**config.mk**
```make
export PLATFORM = asap7
export DESIGN_NAME = cascade_controller_flat
export DESIGN_NICKNAME = d
export VERILOG_FILES = /design/src/rtl/cascade_controller_if.sv /design/src/rtl/cascade_controller.sv /design/src/flat_wrapper.sv
export SDC_FILE = /design/constraint.sdc
export NUM_CORES = 1
export LEC_CHECK = 0
export ABC_AREA = 1
export BUFFER_PORTS_ARGS = -buffer_cell BUFx4_ASAP7_75t_R
export CAP_MARGIN = 10
export CELL_PAD_IN_SITES_DETAIL_PLACEMENT = 0
export CELL_PAD_IN_SITES_GLOBAL_PLACEMENT = 2
export CORE_MARGIN = 1.2
export CORE_UTILIZATION = 41
export CORNER = BC
export CTS_CLUSTER_SIZE = 25
export DETAILED_ROUTE_END_ITERATION = 8
export PLACE_DENSITY = 0.95
export SLEW_MARGIN = 20
export SYNTH_ARGS = -nofsm -noshare
export SYNTH_HDL_FRONTEND = slang
export SYNTH_SLANG_ARGS = --single-unit
```
**constraint.sdc**
```tcl
# times in ps, capacitances in fF
create_clock -name clk -period 355 [get_ports clk]
set_input_delay 53.25 -clock clk [delete_from_list [all_inputs] [get_ports clk]]
set_output_delay 53.25 -clock clk [all_outputs]
set_load 2 [all_outputs]
```
**src/rtl/cascade_controller_if.sv**
```systemverilog
// Signal bundle for the cascade controller: sequence configuration, INTA and the
// sampled cascade bus in; cascade drive, acknowledge and data-bus enables out.
interface cascade_controller_if #(
    parameter int CAS_W  = 3,
    parameter int NUM_SL = 8
);
    logic              spen;
    logic              sngl;
    logic              mode_8086;
    logic [NUM_SL-1:0] icw3;
    logic [CAS_W-1:0]  ir_id;
    logic              inta_n;
    logic [CAS_W-1:0]  cas_in;
    logic [CAS_W-1:0]  cas_out;
    logic              cas_oe;
    logic              ack;
    logic              vec_oe;
    logic [1:0]        byte_sel;
    logic              seq_done;
    logic              abort;

    modport master (
        output spen, sngl, mode_8086, icw3, ir_id, inta_n, cas_in,
        input  cas_out, cas_oe, ack, vec_oe, byte_sel, seq_done, abort
    );

    modport slave (
        input  spen, sngl, mode_8086, icw3, ir_id, inta_n, cas_in,
        output cas_out, cas_oe, ack, vec_oe, byte_sel, seq_done, abort
    );
endinterface

```
**src/rtl/cascade_controller.sv**
```systemverilog
// Clocked 8259-style cascade controller: follows the INTA pulse train (2 or 3 pulses),
// drives the slave ID as master, claims the vector bus as a matching slave.
module cascade_controller #(
    parameter int CAS_W   = 3,
    parameter int NUM_SL  = 8,
    parameter int TIMEOUT = 64
) (
    input  logic                 clk,
    input  logic                 rst_n,
    cascade_controller_if.slave  bus
);
    typedef enum logic [2:0] {
        IDLE = 3'd0,
        P1   = 3'd1,
        G1   = 3'd2,
        P2   = 3'd3,
        G2   = 3'd4,
        P3   = 3'd5
    } state_t;

    localparam int CNT_W = (TIMEOUT > 2) ? $clog2(TIMEOUT) : 1;
    localparam logic [CNT_W-1:0] CNT_MAX = CNT_W'(TIMEOUT - 1);

    state_t            state_r, state_s;
    logic [CNT_W-1:0]  cnt_r, cnt_s;
    logic              inta_q_r;
    logic              spen_r, spen_s, sngl_r, sngl_s, mode_r, mode_s;
    logic [NUM_SL-1:0] icw3_r, icw3_s;
    logic [CAS_W-1:0]  ir_id_r, ir_id_s;
    logic              ack_r, ack_s;
    logic              fall_s, rise_s, edge_s;
    logic              casc_s, noncasc_s;
    logic [CAS_W-1:0]  cas_out_r, cas_out_s;
    logic              cas_oe_r, cas_oe_s;
    logic              vec_oe_r, vec_oe_s;
    logic [1:0]        byte_sel_r, byte_sel_s;
    logic              seq_done_r, seq_done_s;
    logic              abort_r, abort_s;

    assign fall_s = inta_q_r & ~bus.inta_n;
    assign rise_s = ~inta_q_r & bus.inta_n;
    assign edge_s = fall_s | rise_s;

    // Next-state, configuration latch, slave match and inter-edge timeout
    always_comb begin
        state_s    = state_r;
        cnt_s      = cnt_r;
        spen_s     = spen_r;
        sngl_s     = sngl_r;
        mode_s     = mode_r;
        icw3_s     = icw3_r;
        ir_id_s    = ir_id_r;
        ack_s      = ack_r;
        seq_done_s = 1'b0;
        abort_s    = 1'b0;
        case (state_r)
            IDLE: begin
                if (fall_s) begin
                    state_s = P1;
                    spen_s  = bus.spen;
                    sngl_s  = bus.sngl;
                    mode_s  = bus.mode_8086;
                    icw3_s  = bus.icw3;
                    ir_id_s = bus.ir_id;
                    ack_s   = 1'b0;
                end else begin
                    state_s = IDLE;
                end
            end
            P1: begin
                if (rise_s) begin
                    state_s = G1;
                    ack_s   = ~spen_r & ~sngl_r & (bus.cas_in == icw3_r[CAS_W-1:0]);
                end else begin
                    state_s = P1;
                end
            end
            G1: begin
                if (fall_s) begin
                    state_s = P2;
                end else begin
                    state_s = G1;
                end
            end
            P2: begin
                if (rise_s && mode_r) begin
                    state_s    = IDLE;
                    ack_s      = 1'b0;
                    seq_done_s = 1'b1;
                end else if (rise_s) begin
                    state_s = G2;
                end else begin
                    state_s = P2;
                end
            end
            G2: begin
                if (fall_s) begin
                    state_s = P3;
                end else begin
                    state_s = G2;
                end
            end
            P3: begin
                if (rise_s) begin
                    state_s    = IDLE;
                    ack_s      = 1'b0;
                    seq_done_s = 1'b1;
                end else begin
                    state_s = P3;
                end
            end
            default: begin
                state_s = IDLE;
                ack_s   = 1'b0;
            end
        endcase
        // A detected edge always beats an expiring timeout
        if (edge_s) begin
            cnt_s = {CNT_W{1'b0}};
        end else if (state_r == IDLE) begin
            cnt_s = {CNT_W{1'b0}};
        end else if (cnt_r == CNT_MAX) begin
            state_s = IDLE;
            ack_s   = 1'b0;
            abort_s = 1'b1;
            cnt_s   = {CNT_W{1'b0}};
        end else begin
            cnt_s = cnt_r + CNT_W'(1);
        end
    end

    // Output decode from the upcoming state so outputs change on the edge-detect clock
    always_comb begin
        casc_s    = spen_s & ~sngl_s & icw3_s[ir_id_s];
        noncasc_s = sngl_s | (spen_s & ~casc_s);
        cas_oe_s  = casc_s & (state_s != IDLE);
        if (cas_oe_s) begin
            cas_out_s = ir_id_s;
        end else begin
            cas_out_s = {CAS_W{1'b0}};
        end
        vec_oe_s   = 1'b0;
        byte_sel_s = 2'd0;
        case (state_s)
            P1: begin
                // CALL opcode comes from the master or a standalone part, never a slave
                vec_oe_s   = ~mode_s & (spen_s | sngl_s);
                byte_sel_s = 2'd0;
            end
            P2: begin
                vec_oe_s   = noncasc_s | (~spen_s & ~sngl_s & ack_s);
                byte_sel_s = vec_oe_s ? 2'd1 : 2'd0;
            end
            P3: begin
                vec_oe_s   = noncasc_s | (~spen_s & ~sngl_s & ack_s);
                byte_sel_s = vec_oe_s ? 2'd2 : 2'd0;
            end
            default: begin
                vec_oe_s   = 1'b0;
                byte_sel_s = 2'd0;
            end
        endcase
    end

    // State, latched configuration and registered outputs
    always_ff @(posedge clk or negedge rst_n) begin
        if (!rst_n) begin
            state_r    <= IDLE;
            cnt_r      <= {CNT_W{1'b0}};
            inta_q_r   <= 1'b1;
            spen_r     <= 1'b0;
            sngl_r     <= 1'b0;
            mode_r     <= 1'b0;
            icw3_r     <= {NUM_SL{1'b0}};
            ir_id_r    <= {CAS_W{1'b0}};
            ack_r      <= 1'b0;
            cas_out_r  <= {CAS_W{1'b0}};
            cas_oe_r   <= 1'b0;
            vec_oe_r   <= 1'b0;
            byte_sel_r <= 2'd0;
            seq_done_r <= 1'b0;
            abort_r    <= 1'b0;
        end else begin
            state_r    <= state_s;
            cnt_r      <= cnt_s;
            inta_q_r   <= bus.inta_n;
            spen_r     <= spen_s;
            sngl_r     <= sngl_s;
            mode_r     <= mode_s;
            icw3_r     <= icw3_s;
            ir_id_r    <= ir_id_s;
            ack_r      <= ack_s;
            cas_out_r  <= cas_out_s;
            cas_oe_r   <= cas_oe_s;
            vec_oe_r   <= vec_oe_s;
            byte_sel_r <= byte_sel_s;
            seq_done_r <= seq_done_s;
            abort_r    <= abort_s;
        end
    end

    assign bus.cas_out  = cas_out_r;
    assign bus.cas_oe   = cas_oe_r;
    assign bus.ack      = ack_r;
    assign bus.vec_oe   = vec_oe_r;
    assign bus.byte_sel = byte_sel_r;
    assign bus.seq_done = seq_done_r;
    assign bus.abort    = abort_r;
endmodule

```
**src/flat_wrapper.sv**
```systemverilog
// flat-port wrapper written by rule: the top's interface ports become plain ports
module cascade_controller_flat 
#(
    parameter int CAS_W   = 3,
    parameter int NUM_SL  = 8,
    parameter int TIMEOUT = 64
)
  (clk, rst_n, bus_spen, bus_sngl, bus_mode_8086, bus_icw3, bus_ir_id, bus_inta_n, bus_cas_in, bus_cas_out, bus_cas_oe, bus_ack, bus_vec_oe, bus_byte_sel, bus_seq_done, bus_abort);
  cascade_controller_if #(.CAS_W(CAS_W), .NUM_SL(NUM_SL)) bus_i ();
  input  logic clk;
  input  logic rst_n;
  input wire logic [$bits(bus_i.spen)-1:0] bus_spen;
  input wire logic [$bits(bus_i.sngl)-1:0] bus_sngl;
  input wire logic [$bits(bus_i.mode_8086)-1:0] bus_mode_8086;
  input wire logic [$bits(bus_i.icw3)-1:0] bus_icw3;
  input wire logic [$bits(bus_i.ir_id)-1:0] bus_ir_id;
  input wire logic [$bits(bus_i.inta_n)-1:0] bus_inta_n;
  input wire logic [$bits(bus_i.cas_in)-1:0] bus_cas_in;
  output wire logic [$bits(bus_i.cas_out)-1:0] bus_cas_out;
  output wire logic [$bits(bus_i.cas_oe)-1:0] bus_cas_oe;
  output wire logic [$bits(bus_i.ack)-1:0] bus_ack;
  output wire logic [$bits(bus_i.vec_oe)-1:0] bus_vec_oe;
  output wire logic [$bits(bus_i.byte_sel)-1:0] bus_byte_sel;
  output wire logic [$bits(bus_i.seq_done)-1:0] bus_seq_done;
  output wire logic [$bits(bus_i.abort)-1:0] bus_abort;
  assign bus_i.spen = bus_spen;
  assign bus_i.sngl = bus_sngl;
  assign bus_i.mode_8086 = bus_mode_8086;
  assign bus_i.icw3 = bus_icw3;
  assign bus_i.ir_id = bus_ir_id;
  assign bus_i.inta_n = bus_inta_n;
  assign bus_i.cas_in = bus_cas_in;
  assign bus_cas_out = bus_i.cas_out;
  assign bus_cas_oe = bus_i.cas_oe;
  assign bus_ack = bus_i.ack;
  assign bus_vec_oe = bus_i.vec_oe;
  assign bus_byte_sel = bus_i.byte_sel;
  assign bus_seq_done = bus_i.seq_done;
  assign bus_abort = bus_i.abort;
  cascade_controller #(.CAS_W(CAS_W), .NUM_SL(NUM_SL), .TIMEOUT(TIMEOUT)) u_core (.clk(clk), .rst_n(rst_n), .bus(bus_i));
endmodule
```
==> results.toml, run 1 <==
[critical_path]
start_kind = "flip-flop"
crit_path_max_fanout = 12
end_kind = "flip-flop"
path_cells = "NAND2x2 > NOR2x2 > NAND2x2 > OAI21x1 > INVx5 > NAND2x1 > NAND2x1 > AOI21x1 > OAI21x1 > NOR3x1"
r2r_slack_ps = 69
crit_arrival_ps = 317
crit_path_top_delay_cell = "DFFASRHQNx1"
worstPathRequired_ps = 386
max_stage_delay_ps = 64
crit_type = "reg2reg"

[timing]
max_freq_mhz = 3500
max_slew_margin_pct = 75.3
post-route-period-util_pct = 80.6
rsz0062_at_grt = "false"
finalMaxSlewViolations = 0
final-setup-viol-count = 0
fin_crit_ps = 286
setup_tns_ps = 0
tightest_slew_ps = 78.9
skew_ps = 3.86
hold_viol = 0

[logic_synthesis]
yosys.area.top_type = "DFFASRHQNx1"
synth_comb_area_leader = "simple AND/OR/NAND/NOR gates"
syn_inst = 215
ys_top_cells_by_area = "DFFASRHQNx1, NAND2x1, OAI21x1, INVx1, NOR2x1"
synth_compound_area_share_pct = 18.0
synth-xor-area-share_pct = 1.64
ys_ff_latch = 34
seq_area_frac_synth_pct = 43.8
synth_area_um2 = 29.4
synth-simple-area-share_pct = 27.2
yosysTopAreaCellShare_pct = 43.8
synth_fa_ha_area_share_pct = 0
ys_warn_count = 1
synth.distinct_cells = 28
avgSynthCellArea_um2 = 0.137

[power_and_ir_drop]
combPwrFrac_pct = 52.4
swShare_pct = 45.1
power.switching_uw = 310
power.internal_uw = 378
ir_drop_uv = 4350
pwr-share-seq_pct = 32.6
clkPwrFrac_pct = 15.0
p_per_area_nw_per_um2 = 19200
leakage_nw = 16.5

[clock_tree]
numCtsBuffers = 5
cts_tree = "done"
cts.clk_slew.worst_paths_ps = 23
clk_latency_ps = 38
clockBufferDepth = 2
cts_resized = 0
cts_setup_buffers = 0
htree_num_levels = 2
cts-root-buf = "BUFx2"
cts.sinks = 34
ctsHoldBuffers = 0

[route]
routedWlPerCell_um = 1.48
wirelength_m2_um = 199
wl_m3_um = 252
wl_m4_um = 37
dr.pass1.iters = 2
vias = 1874
final_antenna_net_count = 0
drt-total-wl_um = 504
drcViolationCount = 0
viasPerCell = 5.51
drt_iter0_drc = 26

[layout]
final_cell_mix = "INVx1, DFFASRHQNx1, TIEHIx1"
fin_nets = 299
layout_commonest_cell = "INVx1"
area_growth_pct = 21.8
diodes = 0
fillers = 388
final_area_um2 = 35.8
fin_cells = 340
drive_gt1_share_pct = 20.4

[die]
die_h_um = 10.9
dieArea_um2 = 118
core_um2 = 68.2
io_pins = 30
die_w_um = 10.9
start_util_pct = 43.1
row_count = 30

[global_routing]
grt_max_degree = 35
grt-ovfl-total = 0
grt_usage_pct = 5.57
grt_pass1_wl_um = 856
grt_pass1_vias = 1810

[place]
place_hpwl_um = 409
port_buffers = 29
dp.cells = 332
placed_area_um2 = 35.0
gp_congestion = 0.514

[worst_hold_path]
hold_path.class = "in2reg"

[run_status]
status = "complete, no violations"

[job]
cap_violations = 0
==> state kept, by name, indices dropped and copies added (netlist names), 2 cells and up <==
name and count:
u_core.cnt_r 6, u_core.state_r 3, u_core.bus.byte_sel 2, u_core.icw3_r 8, u_core.bus.cas_out 3, u_core.ir_id_r 3
==> per-stage QoR <==
stage	setup slack, ps	hold slack, ps	utilization (%)	total power, mW
floorplan	120	27.5	-	0.551
global placement	73.3	45.7	51.3	0.590
detailed placement	70.9	45.9	51.3	0.592
CTS	69.0	18.1	52.5	0.694
global route	55.0	16.0	52.5	0.718
finish	68.9	19.3	52.5	0.688
==> final cells by class <==
type                       instances  area, µm²  share of cell area (%)
tie                               34       1.49                    4.15
inverter                          45       2.06                    5.74
clock buffer                       8      0.846                    2.36
tap                               60       1.75                    4.88
sequential                        34       12.9                    36.0
multi-input combinational        129       13.8                    38.4
timing repair buffer              30       3.05                    8.50
==> power groups by stage <==
stage          registers (mW)  clock network, mW  logic [mW]
5_1_grt                 0.227              0.109       0.382
4_1_cts                 0.225              0.105       0.364
2_1_floorplan           0.220                  0       0.330
3_5_place_dp            0.229                  0       0.363
6_report                0.224              0.103       0.361
3_3_place_gp            0.228                  0       0.362
==> final timing paths <==
check,from,end,cells after the start
max,u_core.state_r[1],u_core.bus.cas_out[1],10
min,bus_inta_n,u_core.inta_q_r,1
max reg2reg,u_core.state_r[1],u_core.bus.cas_out[1],10
min reg2reg,u_core.cnt_r[5],u_core.cnt_r[5],1
max in group asynchronous,rst_n,u_core.inta_q_r,1
min in group asynchronous,rst_n,u_core.cnt_r[4],1
==> cell families (layout without fill, tap and decap cells) <==
| kind of cell | Yosys count | count (layout) |
|---|---|---|
| compound gates | 47 | 47 |
| xor+xnor | 3 | 3 |
| buf+inv | 51 | 83 |
| flops | 34 | 34 |
| other cells | 1 | 34 |
| simple gates | 79 | 79 |
==> synth_stat cells (all sizes together) <==
| cell | n |
|---|---|
| AOI211 | 2 |
| AOI22 | 1 |
| NOR3 | 3 |
| AO32 | 1 |
| TIEHI | 1 |
| AO21 | 11 |
| OAI21 | 18 |
| XOR2 | 3 |
| NAND2 | 33 |
| NOR2 | 20 |
| AND3 | 6 |
| OA21 | 2 |
| DFFASRHQN | 34 |
| INV | 45 |
| AND2 | 7 |
| AOI21 | 12 |
| AND4 | 1 |
| NAND3 | 8 |
| AND5 | 1 |
| BUF | 6 |
==> layer usage <==
| layer | GRT usage (%) | share of wire, % |
|---|---|---|
| M7 | 0 | 0 |
| M6 | 0 | 0 |
| M5 | 1.75 | 3.0 |
| M4 | 2.39 | 7.3 |
| M3 | 11.2 | 50 |
| M2 | 11.8 | 39 |
==> critical path, delay by kind of cell, from the launching register on <==
kind,cells,cell delay [ps]
simple gates,6,118
buf+inv,1,19
compound gates,3,72
flops,1,64
No activity file was read; power rests on OpenSTA's default activity.
==> run 2: changes to the inputs <==
CORE_UTILIZATION = 35   (was 41)
PLACE_DENSITY = 0.89   (was 0.95)
clock period = 234 ps   (was 355 ps; I/O delays follow)
==> results.toml, run 2 (synthesis results as in run 1) <==
[timing]
tightest_slew_ps = 66.0
max_freq_mhz = 4440
hold_slack_ps = 3.82
finalMaxSlewViolations = 0
post-route-period-util_pct = 96.2
max_slew_margin_pct = 79.4
fin_crit_ps = 225
skew_ps = 3.54
setup_tns_ps = 0
final-setup-viol-count = 0
hold_viol = 0

[global_routing]
grt_pass1_vias = 1926
grt-ovfl-total = 0
grt_usage_pct = 4.87
grt_util_m3_pct = 10.3
grt_max_degree = 35
grt_use_m2_pct = 9.81
gr-usage-m4_pct = 2.13
grt_pass1_wl_um = 847
top_usage_layer = "M3"

[clock_tree]
htree_num_levels = 2
numCtsBuffers = 5
clk_latency_ps = 38
cts-root-buf = "BUFx2"
cts.clk_slew.worst_paths_ps = 24
cts_tree = "done"
cts.sinks = 34
clockBufferDepth = 2

[die]
die_w_um = 11.6
dieArea_um2 = 134
die_h_um = 11.6
row_count = 33
io_pins = 30
core_um2 = 81.3
start_util_pct = 36.2

[route]
final_antenna_net_count = 0
dr.pass1.iters = 2
drt_iter0_drc = 17
drcViolationCount = 0
wl_m4_um = 41
drt-total-wl_um = 511
viasPerCell = 5.42
routedWlPerCell_um = 1.40
wl_m3_um = 262
vias = 1974
wirelength_m2_um = 187

[run_status]
status = "complete, no violations"

[critical_path]
crit_buf_inv = 2
crit_arrival_ps = 250
worstPathRequired_ps = 259
cpMostUsedCell = "NOR2x1"
path_cells = "NOR2x1 > AND3x1 > NAND2x1 > NOR2x1 > AO21x2 > INVx1 > AOI211x1 > BUFx6f > NOR3x1"
start_kind = "flip-flop"
crit_type = "reg2reg"
crit_path_top_delay_cell = "DFFASRHQNx1"
crit_path_max_fanout = 4
cpLargestDelayFamily = "simple AND/OR/NAND/NOR gates"
max_stage_delay_ps = 52
end_kind = "flip-flop"

[power_and_ir_drop]
p_per_area_nw_per_um2 = 29500
ir_drop_uv = 5730
leakage_nw = 18.4
power_mw = 1.12

[place]
dp.cells = 350
port_buffers = 29
gp_congestion = 0.557
place_hpwl_um = 406

[layout]
largest_reg_flops = 8
regMostFlops = "u_core.icw3_r"
fin_cells = 364
diodes = 0
area_growth_pct = 28.7
drive_gt1_share_pct = 25.2
fillers = 446
reg.largest.list = "u_core.icw3_r x8, u_core.cnt_r x6"
layout_commonest_cell = "INVx1"
final_cell_mix = "INVx1, DFFASRHQNx1, TIEHIx1"
register_area_um2 = 12.9
fin_nets = 318
multi_input_area_um2 = 13.8

[worst_hold_path]
hold_path.class = "in2async"

[job]
cap_violations = 0
-- run 2: changes by cell type in the layout (fill, tap and decap cells not counted) --
cell    previous run  this run
BUFx12             1         2
BUFx6f             0         4
BUFx8              1         0
BUFx3              1        15
-- run 2: report_power, final --
group | switching (mW) | internal, mW | total [mW]
logic | 0.363 | 0.265 | 0.629
clock network | 0.0724 | 0.0863 | 0.159
registers | 0.0463 | 0.284 | 0.331
-- run 2: routing by layer --
metal	up-vias	share of wire, %
M5	0	3.7
M1	797	-
M4	22	8.0
M3	79	51
M7	-	0
M2	1076	37
M6	0	0
-- run 2: path summary, 6_finish.rpt --
check	slack, ps	end	start	depth (start not counted)
min reg2reg	46	u_core.icw3_r[0]	u_core.icw3_r[0]	1
min in group clk	11	u_core.inta_q_r	bus_inta_n	2
max reg2reg	9	u_core.bus.cas_out[1]	u_core.cnt_r[0]	9
max	9	u_core.bus.cas_out[1]	u_core.cnt_r[0]	9
max in group asynchronous	194	u_core.inta_q_r	rst_n	1
min	4	u_core.cnt_r[4]	rst_n	1
-- run 2: what timing repair did --
item | in CTS | in global routing
hold buffers | 1 | 0
setup buffers | 0 | 6
gates resized for setup | 0 | 1
hold endpoints to repair | 1 | 0
endpoints found under the setup margin | 0 | 7
-- run 2: cell type report --
class / instances / share of cell area (%)
Timing Repair Buffer: 49 / 13.0
Tap cell: 66 / 5.08
Sequential cell: 34 / 34.0
Multi-Input combinational cell: 129 / 36.3
Tie cell: 34 / 3.93
Inverter: 45 / 5.43
Clock buffer: 7 / 2.19
-- run 2: metrics by stage --
step           util (%)  instance area (µm²)  setup WS [ps]
5_1_grt            46.6                 37.9         -0.373
4_1_cts            45.8                 37.2           5.04
3_5_place_dp       44.7                 36.3           6.64
2_1_floorplan         -                 30.9           1.29
6_report           46.6                 37.9           8.98
3_3_place_gp       44.7                 36.3           8.71
==> run 3: changes to the inputs <==
MAX_ROUTING_LAYER = M5   (was default)
==> results.toml, run 3 (synthesis results as in run 1) <==
[run_status]
status = "complete, no violations"

[die]
io_pins = 30
die_w_um = 11.6
dieArea_um2 = 134
die_h_um = 11.6
core_um2 = 81.3
start_util_pct = 36.2
row_count = 33

[power_and_ir_drop]
p_per_area_nw_per_um2 = 29400
power.switching_uw = 485
combPwrFrac_pct = 56.1
ir_drop_uv = 6210
leakage_nw = 18.2
power.internal_uw = 625
clkPwrFrac_pct = 14.0
pwr-share-seq_pct = 29.9
swShare_pct = 43.7
power_mw = 1.11

[critical_path]
crit_path_max_fanout = 6
start_kind = "flip-flop"
end_kind = "flip-flop"
crit_arrival_ps = 252
crit_type = "reg2reg"
path_cells = "BUFx3 > NAND3x1 > BUFx6f > OAI21x1 > OAI21x1 > AOI21x1 > NAND2x1 > NAND2x1 > OAI21x1 > OAI21x1 > OAI21x1"
cpMostUsedCell = "OAI21x1"
worstPathRequired_ps = 261
crit_path_top_delay_cell = "DFFASRHQNx1"
max_stage_delay_ps = 53

[timing]
max_freq_mhz = 4440
tightest_slew_ps = 64.6
finalMaxSlewViolations = 0
fin_crit_ps = 225
skew_ps = 3.13
final-setup-viol-count = 0
max_slew_margin_pct = 79.8
post-route-period-util_pct = 96.2
worst_slack_ps = 8.94
hold_viol = 0

[route]
routedWlPerCell_um = 1.42
drt-total-wl_um = 517
dr.pass1.iters = 2
drcViolationCount = 0
drt_iter0_drc = 18
vias = 1936
final_antenna_net_count = 0
viasPerCell = 5.33

[layout]
diodes = 0
drive_gt1_share_pct = 25.3
reg.largest.list = "u_core.icw3_r x8, u_core.cnt_r x6"
final_area_um2 = 37.7
area_growth_pct = 28.2
largest_reg_flops = 8
fin_nets = 316
layout_commonest_cell = "INVx1"
regMostFlops = "u_core.icw3_r"
final_cell_mix = "INVx1, DFFASRHQNx1, TIEHIx1"
fin_cells = 363

[clock_tree]
htree_num_levels = 2
cts.clk_slew.worst_paths_ps = 23
clockBufferDepth = 2
clk_latency_ps = 37
cts_tree = "done"
numCtsBuffers = 5
cts-root-buf = "BUFx2"
cts.sinks = 34

[place]
placed_area_um2 = 36.4
dp.cells = 351
port_buffers = 29
place_hpwl_um = 410
dp_slack_ps = 6.30
gp_congestion = 0.602

[global_routing]
grt-ovfl-total = 0
grt_usage_pct = 6.34
grt_pass1_wl_um = 846
grt_max_degree = 35
grt_pass1_vias = 1884

[worst_hold_path]
hold_path.class = "in2async"

[job]
cap_violations = 0
==> run 3: changes by cell type in the layout (fill, tap and decap cells not counted) <==
| cell | previous run | this run |
|---|---|---|
| INVx2 | 2 | 3 |
| BUFx3 | 15 | 13 |
| BUFx8 | 0 | 1 |
| BUFx2 | 6 | 7 |
| BUFx12 | 2 | 1 |
| INVx1 | 42 | 41 |
==> run 3: worst max-delay path: cells and delay by family (launching register included) <==
kind	cells	cell delay, ps
AO/OA/AOI/OAI	6	73
AND/OR/NAND/NOR	3	43
flip-flops	1	53
buffers and inverters	2	41
==> run 3: power by group through the flow <==
stage | logic, mW | registers, mW | clock network [mW]
2_1_floorplan | 0.501 | 0.334 | 0
3_3_place_gp | 0.598 | 0.338 | 0
3_5_place_dp | 0.600 | 0.339 | 0
4_1_cts | 0.603 | 0.332 | 0.157
5_1_grt | 0.652 | 0.336 | 0.164
6_report | 0.623 | 0.332 | 0.155
==> run 3: what timing repair did <==
action                     4_1_cts  5_1_grt
setup endpoints to repair        0        7
gates resized for setup          0        2
hold buffers                     1        0
hold endpoints to repair         1        0
setup buffers                    0        3
==> run 3: final cells by class <==
cell class | count | area [µm²]
multi-input combinational | 129 | 13.8
sequential | 34 | 12.9
clock buffer | 8 | 0.846
timing repair buffer | 47 | 4.75
tap | 66 | 1.92
fill | 423 | 43.6
tie | 34 | 1.49
inverter | 45 | 2.07
==> run 3: final timing paths <==
kind	startpoint	slack (ps)	endpoint	depth (start not counted)
max in group asynchronous	rst_n	195	u_core.inta_q_r	1
min reg2reg	u_core.icw3_r[7]	46	u_core.icw3_r[7]	3
min	rst_n	5	u_core.cnt_r[3]	1
min in group clk	bus_inta_n	12	u_core.inta_q_r	2
max	u_core.state_r[1]	9	u_core.bus.vec_oe	11
max reg2reg	u_core.state_r[1]	9	u_core.bus.vec_oe	11
==> run 3: routing by layer <==
| metal | up-vias | share of wire, % | routed length (µm) | GRT usage [%] |
|---|---|---|---|---|
| M1 | 794 | - | - | - |
| M3 | 71 | 51 | 266 | 10.6 |
| M7 | - | 0 | 0 | - |
| M5 | 0 | 4.3 | 22 | 1.62 |
| M4 | 22 | 5.8 | 30 | 1.66 |
| M2 | 1049 | 38 | 197 | 9.72 |
| M6 | 0 | 0 | 0 | - |
==> run 3: stage by stage <==
stage / TNS (ps) / hold slack [ps] / utilization, %
2_1_floorplan: 0 / 9.31 / -
3_3_place_gp: 0 / 43.2 / 44.8
3_5_place_dp: 0 / 43.2 / 44.8
4_1_cts: 0 / 5.91 / 45.9
5_1_grt: -0.992 / 3.83 / 46.4
6_report: 0 / 5.35 / 46.4
